--- src/rtl/mult_cdb_stage.sv ---
// mult_cdb_stage: completion stage behind the pipelined 64-bit multiplier.
// Carries each issued multiply's tag and ROB index through a shadow pipeline
// that matches the multiplier's latency. Products are buffered in a small
// completion FIFO until the CDB grants a broadcast slot. A credit check on
// issue guarantees that a product is never dropped.
// Optional build macro: MULT_CDB_BYPASS_EN. When it is defined, an arriving
// product is broadcast in its arrive cycle if the FIFO is empty.
module mult_cdb_stage #(
    parameter int unsigned LATENCY = 2,
    parameter int unsigned DEPTH   = 4,
    parameter int unsigned TAG_W   = 6,
    parameter int unsigned ROB_W   = 5
) (
    input  logic             clk,
    input  logic             rst,
    input  logic             pipe_flush,
    input  logic             issue_valid,
    output logic             issue_ready,
    input  logic [TAG_W-1:0] issue_tag,
    input  logic [ROB_W-1:0] issue_rob,
    input  logic [63:0]      mult_result,
    output logic             cdb_req,
    input  logic             cdb_gnt,
    output logic [TAG_W-1:0] cdb_tag,
    output logic [ROB_W-1:0] cdb_rob,
    output logic [63:0]      cdb_data
);

    localparam int unsigned PTR_W = (DEPTH > 1) ? $clog2(DEPTH) : 1;
    localparam int unsigned CNT_W = $clog2(DEPTH) + 1;

    // Shadow pipeline: one slot per multiplier stage.
    logic [LATENCY-1:0] sh_valid;
    logic [TAG_W-1:0]   sh_tag [LATENCY];
    logic [ROB_W-1:0]   sh_rob [LATENCY];

    // Completion FIFO storage and bookkeeping.
    logic [TAG_W-1:0]   mem_tag  [DEPTH];
    logic [ROB_W-1:0]   mem_rob  [DEPTH];
    logic [63:0]        mem_data [DEPTH];
    logic [PTR_W-1:0]   wr_ptr;
    logic [PTR_W-1:0]   rd_ptr;
    logic [CNT_W-1:0]   count;
    logic [CNT_W-1:0]   inflight;

    logic accept;
    logic arrive;
    logic fifo_empty;
    logic bypass_take;
    logic push;
    logic pop;

    // Count the ops currently travelling through the multiplier.
    always_comb begin
        inflight = '0;
        for (int i = 0; i < LATENCY; i++) begin
            inflight = inflight + CNT_W'(sh_valid[i]);
        end
    end

    assign fifo_empty  = (count == '0);
    assign arrive      = sh_valid[LATENCY-1];
    // A same-cycle pop is deliberately not credited here, which keeps the
    // ready path short. In exchange, a push can never meet a full FIFO.
    assign issue_ready = (inflight + count) < CNT_W'(DEPTH);
    assign accept      = issue_valid & issue_ready & ~pipe_flush;

`ifdef MULT_CDB_BYPASS_EN
    // An empty FIFO lets the arriving product go straight to the CDB.
    always_comb begin
        cdb_req     = (~fifo_empty | arrive) & ~pipe_flush;
        bypass_take = fifo_empty & arrive & cdb_gnt & ~pipe_flush;
        if (fifo_empty && arrive) begin
            cdb_tag  = sh_tag[LATENCY-1];
            cdb_rob  = sh_rob[LATENCY-1];
            cdb_data = mult_result;
        end else begin
            cdb_tag  = mem_tag[rd_ptr];
            cdb_rob  = mem_rob[rd_ptr];
            cdb_data = mem_data[rd_ptr];
        end
    end
`else
    // Every broadcast comes from the FIFO head.
    always_comb begin
        cdb_req     = ~fifo_empty & ~pipe_flush;
        bypass_take = 1'b0;
        cdb_tag     = mem_tag[rd_ptr];
        cdb_rob     = mem_rob[rd_ptr];
        cdb_data    = mem_data[rd_ptr];
    end
`endif

    assign push = arrive & ~pipe_flush & ~bypass_take;
    assign pop  = cdb_req & cdb_gnt & ~fifo_empty;

    // Shift the shadow pipeline every cycle. A flush kills all valid bits.
    always_ff @(posedge clk or posedge rst) begin
        if (rst) begin
            sh_valid <= '0;
            for (int i = 0; i < LATENCY; i++) begin
                sh_tag[i] <= '0;
                sh_rob[i] <= '0;
            end
        end else begin
            sh_valid[0] <= accept;
            sh_tag[0]   <= issue_tag;
            sh_rob[0]   <= issue_rob;
            for (int i = 1; i < LATENCY; i++) begin
                sh_valid[i] <= sh_valid[i-1];
                sh_tag[i]   <= sh_tag[i-1];
                sh_rob[i]   <= sh_rob[i-1];
            end
            if (pipe_flush) begin
                sh_valid <= '0;
            end
        end
    end

    // Completion FIFO. The storage is reset so the head reads zero after reset.
    always_ff @(posedge clk or posedge rst) begin
        if (rst) begin
            wr_ptr <= '0;
            rd_ptr <= '0;
            count  <= '0;
            for (int i = 0; i < DEPTH; i++) begin
                mem_tag[i]  <= '0;
                mem_rob[i]  <= '0;
                mem_data[i] <= '0;
            end
        end else if (pipe_flush) begin
            wr_ptr <= '0;
            rd_ptr <= '0;
            count  <= '0;
        end else begin
            if (push) begin
                mem_tag[wr_ptr]  <= sh_tag[LATENCY-1];
                mem_rob[wr_ptr]  <= sh_rob[LATENCY-1];
                mem_data[wr_ptr] <= mult_result;
                wr_ptr           <= wr_ptr + PTR_W'(1);
            end
            if (pop) begin
                rd_ptr <= rd_ptr + PTR_W'(1);
            end
            case ({push, pop})
                2'b10:   count <= count + CNT_W'(1);
                2'b01:   count <= count - CNT_W'(1);
                default: count <= count;
            endcase
        end
    end

endmodule

--- config.mk ---
export PLATFORM = ihp-sg13g2
export DESIGN_NAME = mult_cdb_stage
export DESIGN_NICKNAME = d
export VERILOG_FILES = /design/src/rtl/mult_cdb_stage.sv
export SDC_FILE = /design/constraint.sdc
export NUM_CORES = 1
export LEC_CHECK = 0
export ABC_AREA = 0
export BUFFER_PORTS_ARGS = -buffer_cell sg13g2_buf_2
export CAP_MARGIN = 15
export CORE_MARGIN = 20
export CORE_UTILIZATION = 26
export DETAILED_ROUTE_END_ITERATION = 10
export PLACE_DENSITY = 0.53
export SYNTH_ARGS = -nofsm -noshare
export SYNTH_HDL_FRONTEND = slang
export SYNTH_SLANG_ARGS = --single-unit
export TNS_END_PERCENT = 30
--- constraint.sdc ---
create_clock -name clk -period 18.7 [get_ports clk]
set_input_delay 0.935 -clock clk [delete_from_list [all_inputs] [get_ports clk]]
set_output_delay 0.935 -clock clk [all_outputs]
set_load 0.05 [all_outputs]
# Word level (Yosys, flattened, before mapping)
# Cells that the tools add are included.
op_classes:
  bitwise_logic: 10
  n_addsub: 6
  n_mux: 25
  magnitude_cmp: 4
  n_reduce_logical: 6
  eq_ne: 2
op_table:
  columns: ["cell", "n"]
  rows:
  - ["$bwmux W256", 1]
  - ["$mux W64", 3]
  - ["$bmux W64 S2", 1]
  - ["$demux W64 S2", 1]
  - ["$bwmux W24", 1]
  - ["$bwmux W20", 1]
  - ["$mux W6", 3]
  - ["$mux W5", 3]
  - ["$bmux W6 S2", 1]
  - ["$demux W6 S2", 1]
  - ["$bmux W5 S2", 1]
  - ["$demux W5 S2", 1]
  - ["$mux W2", 5]
  - ["$and A1 B1 Y1", 6]
  - ["$ge A3 B3 Y1 const B", 2]
  - ["$not A2 Y3", 2]
  - ["$pmux W3 S2", 1]
  - ["$add A2 B1 Y2 const B", 2]
  - ["$reduce_bool A2 Y1", 2]
  - ["$add A2 B3 Y3", 1]
  - ["$add A3 B1 Y3 const B", 1]
  - ["$logic_not A3 Y1", 1]
  - ["$lt A3 B1 Y1 const B", 1]
  - ["$lt A3 B3 Y1 const B", 1]
  - ["other kinds (9)", 10]
totals:
  reg_bits: 331
  elab_cells: 73
  out_inout_bits: 77

# Longest topological paths before layout
# Gate-level depths: netlist of run 1.
depth:
  depth_word: 8
  ltp_mapped: 7

# Worst setup path before layout of run 1
# No wires, ideal clock.
synth_timing:
  kind: "input to output"
  startpoint: "input port pipe_flush"
  endpoint: "output port cdb_req"
  cell_stages: 3
  slack_ns: 16.274
  arrival_time_ns: 1.491
  cell_sequence: "buf_4 > buf_1 > nor2_1"
synth_via:
  elab_chain_cells: 2
synth_rtl:
  columns: ["item", "line_no", "rtl"]
  rows:
  - ["start: declaration", "16", "input logic pipe_flush,"]
  - ["$not A1 Y1 (no line)", null, null]
  - ["$and A1 B1 Y1", "86", "cdb_req = ~fifo_empty & ~pipe_flush;"]
  - ["end: declaration", "22", "output logic cdb_req,"]
# No other way between the ends.

# Worst setup path in the final report of run 1
layout_timing:
  startpoint: "register rd_ptr[1]"
  endpoint: "output port cdb_data[58]"
layout_via:
  elab_chain_cells: 4
layout_rtl:
  columns: ["item", "line_no", "rtl"]
  rows:
  - ["start: declaration", "42", "logic [PTR_W-1:0] rd_ptr;"]
  - ["start signal: assignment", "143", "rd_ptr <= rd_ptr + PTR_W'(1);"]
  - ["$not A2 Y3 (implied by the code)", "90", "cdb_data = mem_data[rd_ptr];"]
  - ["$bmux W64 S2", "90", null]
  - ["$mux W64 (implied by the code) (2 in series)", "90", null]
  - ["end: declaration", "26", "output logic [63:0] cdb_data"]
# No other way between the ends. The select of a mux whose other input is x is not followed.

==> results_dict.tcl, run 1 <==
set metrics [dict create \
    status "finished clean" \
    drv_cap 0 \
    synth-seq-cells 331 \
    crit_fanout 8 \
    drt_wl_total_um 48040 \
    antenna_found_initial 0 \
    cp.required_ns 17.77 \
    path_buf_inv 4 \
    drv_fanout 0 \
    die-area_um2 126000 \
    cts_resized 0 \
    clkLatencyLatePin_ns 0.28 \
    worstPathArrival_ns 2.27 \
    h-tree-depth 3 \
    grt_max_degree 9 \
    power.density_nw_per_um2 66.74 \
    drtIter0Drc 187 \
    cp_num_cells 5 \
    portBuffers 156 \
    n_fill_cell 6058 \
    hp-class "register to register" \
    rsz0062_at_grt "no" \
    final_area_um2 29970 \
    cts_tree "done" \
    clkTransAtPathRegs_ns 0.02 \
    core_um2 97450 \
    path_cells "buf_1, buf_1, buf_1, mux4_1, buf_2" \
    grt_pass1_vias 9068 \
    wire_per_inst_um 43.91 \
    syn_inst 817 \
    r2r_cells 7 \
    grt_pass1_wl_um 71730 \
    syn_nets 897 \
    max_freq_mhz 311.8 \
    final_cell_mix "dfrbpq_1 (331), mux2_1 (304), buf_2 (156), buf_1 (121), mux4_1 (75)" \
    finalCritPeriodShare_pct 17.15 \
    slew_headroom_pct 78.08 \
    slew_violations 0 \
    clock_skew_ns 0.006600 \
    initial_core_util_pct 26.47 \
    hpwl_um 35330 \
    drive_gt1_share_pct 19.93 \
    postRouteAntennaNets 0 \
    clock-sinks 331 \
    critPathTopFamily "buffers and inverters" \
    cts_setup_buffers 0 \
    cp_common_cell "buf_1" \
    synth_flop_cell "dfrbpq_1" \
    avgSynthCellArea_um2 31.57 \
    cpMaxStageDelayCell "buf_1" \
    vias_per_cell 6.941 \
    rows 82 \
    drcViolationCount 0 \
    final_common_cell "dfrbpq_1" \
    num_vias 7593 \
    ys_types 26 \
    areaGrowthSynthToFinish_pct 16.21 \
    place_congestion 0.5244 \
    overflow 0 \
    tightestPinTransition_ns 0.5495 \
    fin_util_pct 30.76 \
    ioPinCount 157 \
    cts_buffers 51 \
    yosysWarnings 1 \
    fin_tns_setup_ns 0 \
    period_needed_ns 3.207 \
    total_power_mw 2.000 \
    firstDrtPassIters 4 \
    setup_viol 0 \
    track_usage_pct 5.004 \
    syn_area_um2 25790 \
    hold_viol_final 0 \
    tap_cells 0 \
    die_w_um 355.0 \
    worst_setup_path_start_kind "register" \
    cts_hold_buf 0 \
    ir_drop_uv 548.1 \
    clockBufferDepth 3 \
    hold_depth 0 \
    placed_cell_area_um2 27340 \
    diodes 0 \
    die_height_um 355.0 \
    endpoint_kind "output pin" \
    fin_nets 1169 \
    critical_path_class "register to output pin" \
    cts-root-buf "buf_16" \
    ys_seq_area_share_pct 62.87 \
    slowest_delay_ns 0.46 \
    power_leakage_nw 4447 \
]
==> path summary, 6_finish.rpt <==
| path | start | slack [ns] | endpoint |
|---|---|---|---|
| worst max-delay path | rd_ptr[1] | 15.49 | cdb_data[58] |
| worst min-delay path | sh_rob[9] | 0.19 | sh_rob[4] |
| worst max register to register | wr_ptr[1] | 16.63 | mem_data[181] |
| worst min register to register | sh_rob[9] | 0.19 | sh_rob[4] |
| max in group asynchronous | rst | 15.54 | mem_data[88] |
| min in group asynchronous | rst | 0.98 | mem_data[61] |
==> worst register-to-register path, stage by stage (launching register included) <==
cell,delay (ns)
dfrbpq_1,0.19
nor2_2,0.06
nand3_1,0.46
buf_1,0.29
buf_1,0.27
buf_1,0.25
buf_1,0.26
mux2_1,0.18
==> cell usage after synthesis (all sizes together), types with 2 or more instances <==
cell type	number	share of area [%]
a221oi	2	0.11
buf	58	2.9
dfrbpq	331	63
inv	6	0.13
mux2	304	21
mux4	75	11
nand2	5	0.15
nand3	2	0.070
nand3b	2	0.098
nand4	2	0.084
nor2	9	0.27
nor2b	7	0.25
nor3	4	0.17
o21ai	2	0.070
xnor2	4	0.23
==> power by group <==
| part | internal, mW | switching, mW |
|---|---|---|
| logic | 0.103 | 0.135 |
| registers | 1.06 | 0.0267 |
| clock network | 0.451 | 0.223 |
| total | 1.61 | 0.385 |
==> logic make-up after synthesis <==
kind of cell	count (synthesis)	synth area share (%)
buf+inv	64	3.018
xor+xnor	4	0.2251
simple gates	33	1.161
compound gates	6	0.2673
mux	379	32.46
flops	331	62.87
==> registers in the layout, indices dropped and copies added, names as in the netlist <==
| register | count |
|---|---|
| rd_ptr | 2 |
| wr_ptr | 2 |
| sh_valid | 2 |
| sh_rob | 10 |
| mem_data | 256 |
| sh_tag | 12 |
| mem_rob | 20 |
| count | 3 |
| mem_tag | 24 |
==> layout make-up <==
class                   count  area [µm²]  share of cell area (%)
multi-input cells         422        8800                   29.36
clock buffers              58        2631                   8.777
repair buffers            277        2293                   7.651
inverters                   6       34.47                  0.1150
flip-flops and latches    331       16220                   54.10
==> per-stage QoR <==
step                      hold WS, ns  cells  setup WS, ns
final                          0.1907   1094         15.49
after global placement         0.1850   1036         15.28
after CTS                      0.1909   1094         15.35
after global routing           0.1946   1094         15.25
after detailed placement       0.1842   1036         15.22
after floorplan                0.1836    817         11.98
==> per-layer routing <==
layer	track usage [%]	wire length [µm]
Metal2	9.658	21020
Metal3	10.23	26970
Metal4	0	59
Metal5	0	0
Note: power is estimated with default switching activity, not from simulation.
==> run 2: changes to the inputs <==
- clock period: 18.7 -> 3.3 ns (I/O delays scaled with it)
==> results_dict.tcl, run 2 (synthesis results as in run 1) <==
set metrics [dict create \
    hpwl_um 37130 \
    drcViolationCount 0 \
    path_cells "buf_4, buf_1, mux4_1, buf_2" \
    firstDrtPassIters 4 \
    pwr-share-seq_pct 54.4 \
    period_needed_ns 1.974 \
    die_w_um 355.0 \
    slew_violations 0 \
    drtIter0Drc 238 \
    combPwrFrac_pct 12.0 \
    ioPinCount 157 \
    h-tree-depth 3 \
    drv_cap 0 \
    areaGrowthSynthToFinish_pct 17.45 \
    max_freq_mhz 506.7 \
    cts_buffers 51 \
    power.density_nw_per_um2 373.4 \
    die-area_um2 126000 \
    cp.required_ns 3.13 \
    hold_viol_final 0 \
    clkLatencyLatePin_ns 0.28 \
    fin_util_pct 31.09 \
    crit_fanout 8 \
    worst_setup_path_start_kind "register" \
    rows 82 \
    switching_power_mw 2.169 \
    place_congestion 0.5223 \
    tightestPinTransition_ns 0.4372 \
    num_vias 7659 \
    drv_fanout 0 \
    vias_per_cell 6.851 \
    slowest_delay_ns 0.40 \
    clock_skew_ns 0.005906 \
    drt_wl_total_um 49970 \
    regMostFlops "mem_data" \
    die_height_um 355.0 \
    slew_headroom_pct 82.56 \
    clkTransAtPathRegs_ns 0.02 \
    antenna_found_initial 0 \
    fin_tns_setup_ns 0 \
    wire_per_inst_um 44.70 \
    core_um2 97450 \
    clockBufferDepth 3 \
    endpoint_kind "output pin" \
    multi_input_area_um2 8800 \
    ir_drop_uv 2464 \
    path_buf_inv 3 \
    rsz0062_at_grt "no" \
    grt_pass1_wl_um 73810 \
    worstPathArrival_ns 1.81 \
    largest_reg_flops 256 \
    cpMaxStageDelayCell "dfrbpq_1" \
    switching_share_pct 19.18 \
    cts_setup_buffers 0 \
    power.internal_mw 9.139 \
    n_fill_cell 6048 \
    r2r_slack_ns 1.57 \
    setup_viol 0 \
    total_power_mw 11.31 \
    hp-class "input port to register" \
    initial_core_util_pct 26.47 \
    final_common_cell "dfrbpq_1" \
    overflow 0 \
    portBuffers 156 \
    critPathTopFamily "buffers and inverters" \
    postRouteAntennaNets 0 \
    cts_tree "done" \
    track_usage_pct 5.202 \
    grt_max_degree 9 \
    drive_gt1_share_pct 20.75 \
    critical_path_class "register to output pin" \
    final_cell_mix "dfrbpq_1 (331), mux2_1 (304), buf_2 (167), buf_1 (121), mux4_1 (75)" \
    final-seq-area_um2 16220 \
    tap_cells 0 \
    cts-root-buf "buf_16" \
    finalCritPeriodShare_pct 59.81 \
    reg.largest.list "mem_data x256, mem_tag x24, mem_rob x20" \
    fin_nets 1193 \
    power_leakage_nw 4437 \
    diodes 0 \
    status "finished clean" \
    p_clk_share_pct 33.6 \
    clock-sinks 331 \
    grt_pass1_vias 9133 \
]
==> run 2: cell type report <==
cell class | count | area share, %
clock buffers | 58 | 8.685
inverters | 6 | 0.1198
multi-input cells | 422 | 29.05
flip-flops and latches | 331 | 53.53
repair buffers | 301 | 8.619
==> run 2: path summary, 6_finish.rpt <==
| kind | from | to | depth (start not counted) |
|---|---|---|---|
| worst min-delay path | mult_result[53] | mem_data[53] | 2 |
| max in group asynchronous | rst | mem_data[61] | 7 |
| worst max-delay path | rd_ptr[1] | cdb_data[47] | 4 |
| min in group asynchronous | rst | mem_data[168] | 2 |
| worst max register to register | sh_valid[1] | mem_data[115] | 6 |
| worst min register to register | sh_rob[8] | sh_rob[3] | 0 |
==> run 2: per-stage QoR <==
stage	instances	hold slack, ns	worst slack (ns)	area (µm²)
after CTS	1118	0.03498	1.198	30290
after global placement	1049	0.1843	1.460	27480
final	1118	0.09791	1.326	30290
after global routing	1118	0.03651	1.114	30290
after floorplan	817	0.1836	0.1127	25800
after detailed placement	1049	0.1858	1.431	27480
==> run 2: power by group through the flow <==
stage          logic, mW  clock network, mW  registers, mW
2_1_floorplan      0.984                  0           6.17
3_3_place_gp        1.39                  0           6.20
3_5_place_dp        1.39                  0           6.19
4_1_cts             1.40               3.85           6.16
5_1_grt             1.47               3.99           6.19
6_report            1.36               3.80           6.15
==> run 2: timing repair <==
item	in CTS	in global routing
hold buffers	11	0
resized for setup	0	0
hold endpoints to repair	11	0
==> run 2: worst register-to-register path: stages (launching register included) <==
cell and delay (ns):
dfrbpq_1 0.21, nor2b_1 0.15, nand3_1 0.40, buf_1 0.27
buf_1 0.20, buf_1 0.21, mux2_1 0.18
==> run 2: routing by layer <==
metal | vias up | track usage (%) | wire, µm
Metal5 | - | 0 | 0
Metal4 | 0 | 0 | 36
Metal3 | 12 | 10.78 | 28510
Metal2 | 3670 | 9.857 | 21420
Metal1 | 3977 | - | -
==> run 3: changes to the inputs <==
- clock period: 3.3 -> 1.9 ns (I/O delays scaled with it)
==> results_dict.tcl, run 3 (synthesis results as in run 1) <==
set metrics [dict create \
    status "finished clean" \
    hpwl_um 35440 \
    max_freq_mhz 629.9 \
    track_usage_pct 5.063 \
    clkLatencyLatePin_ns 0.28 \
    rsz0062_at_grt "no" \
    clock-sinks 331 \
    antenna_found_initial 0 \
    num_vias 7891 \
    clockBufferDepth 3 \
    switching_share_pct 19.20 \
    die-area_um2 126000 \
    overflow 0 \
    dr_wl_metal3_um 27280 \
    final_common_cell "dfrbpq_1" \
    vias_per_cell 6.648 \
    diodes 0 \
    crit_fanout 8 \
    combPwrFrac_pct 12.4 \
    hp-class "input port to register" \
    portBuffers 156 \
    slew_violations 0 \
    die_height_um 355.0 \
    grt_max_degree 9 \
    cts-root-buf "buf_16" \
    cts_tree "done" \
    setup_viol 0 \
    critical_path_class "register to output pin" \
    drv_cap 0 \
    ioPinCount 157 \
    reg.largest.list "mem_data x256, mem_tag x24, mem_rob x20" \
    metal2_length_um 21640 \
    endpoint_kind "output pin" \
    hold_viol_final 0 \
    finalCritPeriodShare_pct 83.55 \
    slew_headroom_pct 84.95 \
    wire_per_inst_um 41.25 \
    regMostFlops "mem_data" \
    place_congestion 0.5204 \
    drv_fanout 0 \
    fin_nets 1262 \
    fin_hold_ws_ns 0.04795 \
    rows 82 \
    drtIter0Drc 197 \
    cts_resized 0 \
    final_cell_mix "dfrbpq_1 (331), mux2_1 (304), buf_2 (178), buf_1 (112), mux4_1 (75)" \
    cp.required_ns 1.80 \
    clkTransAtPathRegs_ns 0.03 \
    n_fill_cell 5927 \
    ir_drop_uv 6300 \
    worstPathArrival_ns 1.49 \
    die_w_um 355.0 \
    pwr-share-seq_pct 54.1 \
    areaGrowthSynthToFinish_pct 21.99 \
    hold_depth 2 \
    switching_power_mw 3.790 \
    power_leakage_nw 4396 \
    cts_hold_buf 70 \
    power.density_nw_per_um2 627.5 \
    fin_util_pct 32.29 \
    firstDrtPassIters 4 \
    drive_gt1_share_pct 21.15 \
    h-tree-depth 3 \
    clock_skew_ns 0.005714 \
    cts_buffers 51 \
    core_um2 97450 \
    fin_tns_setup_ns 0 \
    cts_setup_buffers 0 \
    initial_core_util_pct 26.47 \
    r2r_cells 5 \
    power.internal_mw 15.95 \
    wl_metal4_um 46 \
    period_needed_ns 1.587 \
    drcViolationCount 0 \
    grt_pass1_wl_um 72860 \
    p_clk_share_pct 33.5 \
    tap_cells 0 \
    postRouteAntennaNets 0 \
    grt_pass1_vias 9395 \
    worst_setup_path_start_kind "register" \
    largest_reg_flops 256 \
    tightestPinTransition_ns 0.3774 \
    drt_wl_total_um 48970 \
]
## run 3: changes by cell type in the layout (fill, tap and decap cells not counted)
cell | before | now
buf_2 | 167 | 178
buf_1 | 121 | 112
buf_8 | 1 | 7
buf_4 | 1 | 3
inv_2 | 2 | 1
inv_4 | 0 | 1
dlygate4sd3_1 | 11 | 70
## run 3: path summary, 6_finish.rpt
check	from	to	slack [ns]
worst min-delay path	mult_result[4]	mem_data[4]	0.05
min in group asynchronous	rst	mem_data[45]	0.09
max in group asynchronous	rst	mem_data[222]	1.14
worst max register to register	sh_valid[1]	mem_data[107]	0.58
worst min register to register	sh_tag[11]	sh_tag[5]	0.19
worst max-delay path	rd_ptr[1]	cdb_data[40]	0.31
## run 3: final cells by class
| class | instances | area, µm² | share of cell area (%) |
|---|---|---|---|
| sequential | 331 | 16220 | 51.53 |
| multi-input combinational | 422 | 8800 | 27.97 |
| clock buffer | 58 | 2631 | 8.361 |
| timing repair buffer | 370 | 3779 | 12.01 |
| inverter | 6 | 39.92 | 0.1269 |
## run 3: critical path, cell delays in order, from the launching register on
cell and delay (ns):
dfrbpq_1 0.33, buf_8 0.17, buf_2 0.23, mux4_1 0.32, buf_2 0.16
## run 3: stage by stage
stage / power (mW) / setup WS (ns) / instances / instance area, µm²
2_1_floorplan: 12.38 / 0.1587 / 817 / 25800
3_3_place_gp: 13.15 / 0.4935 / 1059 / 27690
3_5_place_dp: 13.16 / 0.5104 / 1059 / 27690
4_1_cts: 19.90 / 0.1983 / 1187 / 31470
5_1_grt: 20.31 / 0.1466 / 1187 / 31470
6_report: 19.74 / 0.3126 / 1187 / 31470
## run 3: power by group through the flow
stage          Combinational [mW]  Sequential (mW)  Clock, mW
2_1_floorplan                1.71             10.7          0
3_3_place_gp                 2.41             10.7          0
3_5_place_dp                 2.41             10.7          0
4_1_cts                      2.52             10.7       6.70
5_1_grt                      2.63             10.7       6.95
6_report                     2.45             10.7       6.62
## run 3: routing by layer
layer	vias to the layer above	track usage [%]	part of all wire, %
Metal2	3763	9.854	44
Metal1	4118	-	-
Metal5	-	0	0
Metal3	10	10.28	56
Metal4	0	0	0.094
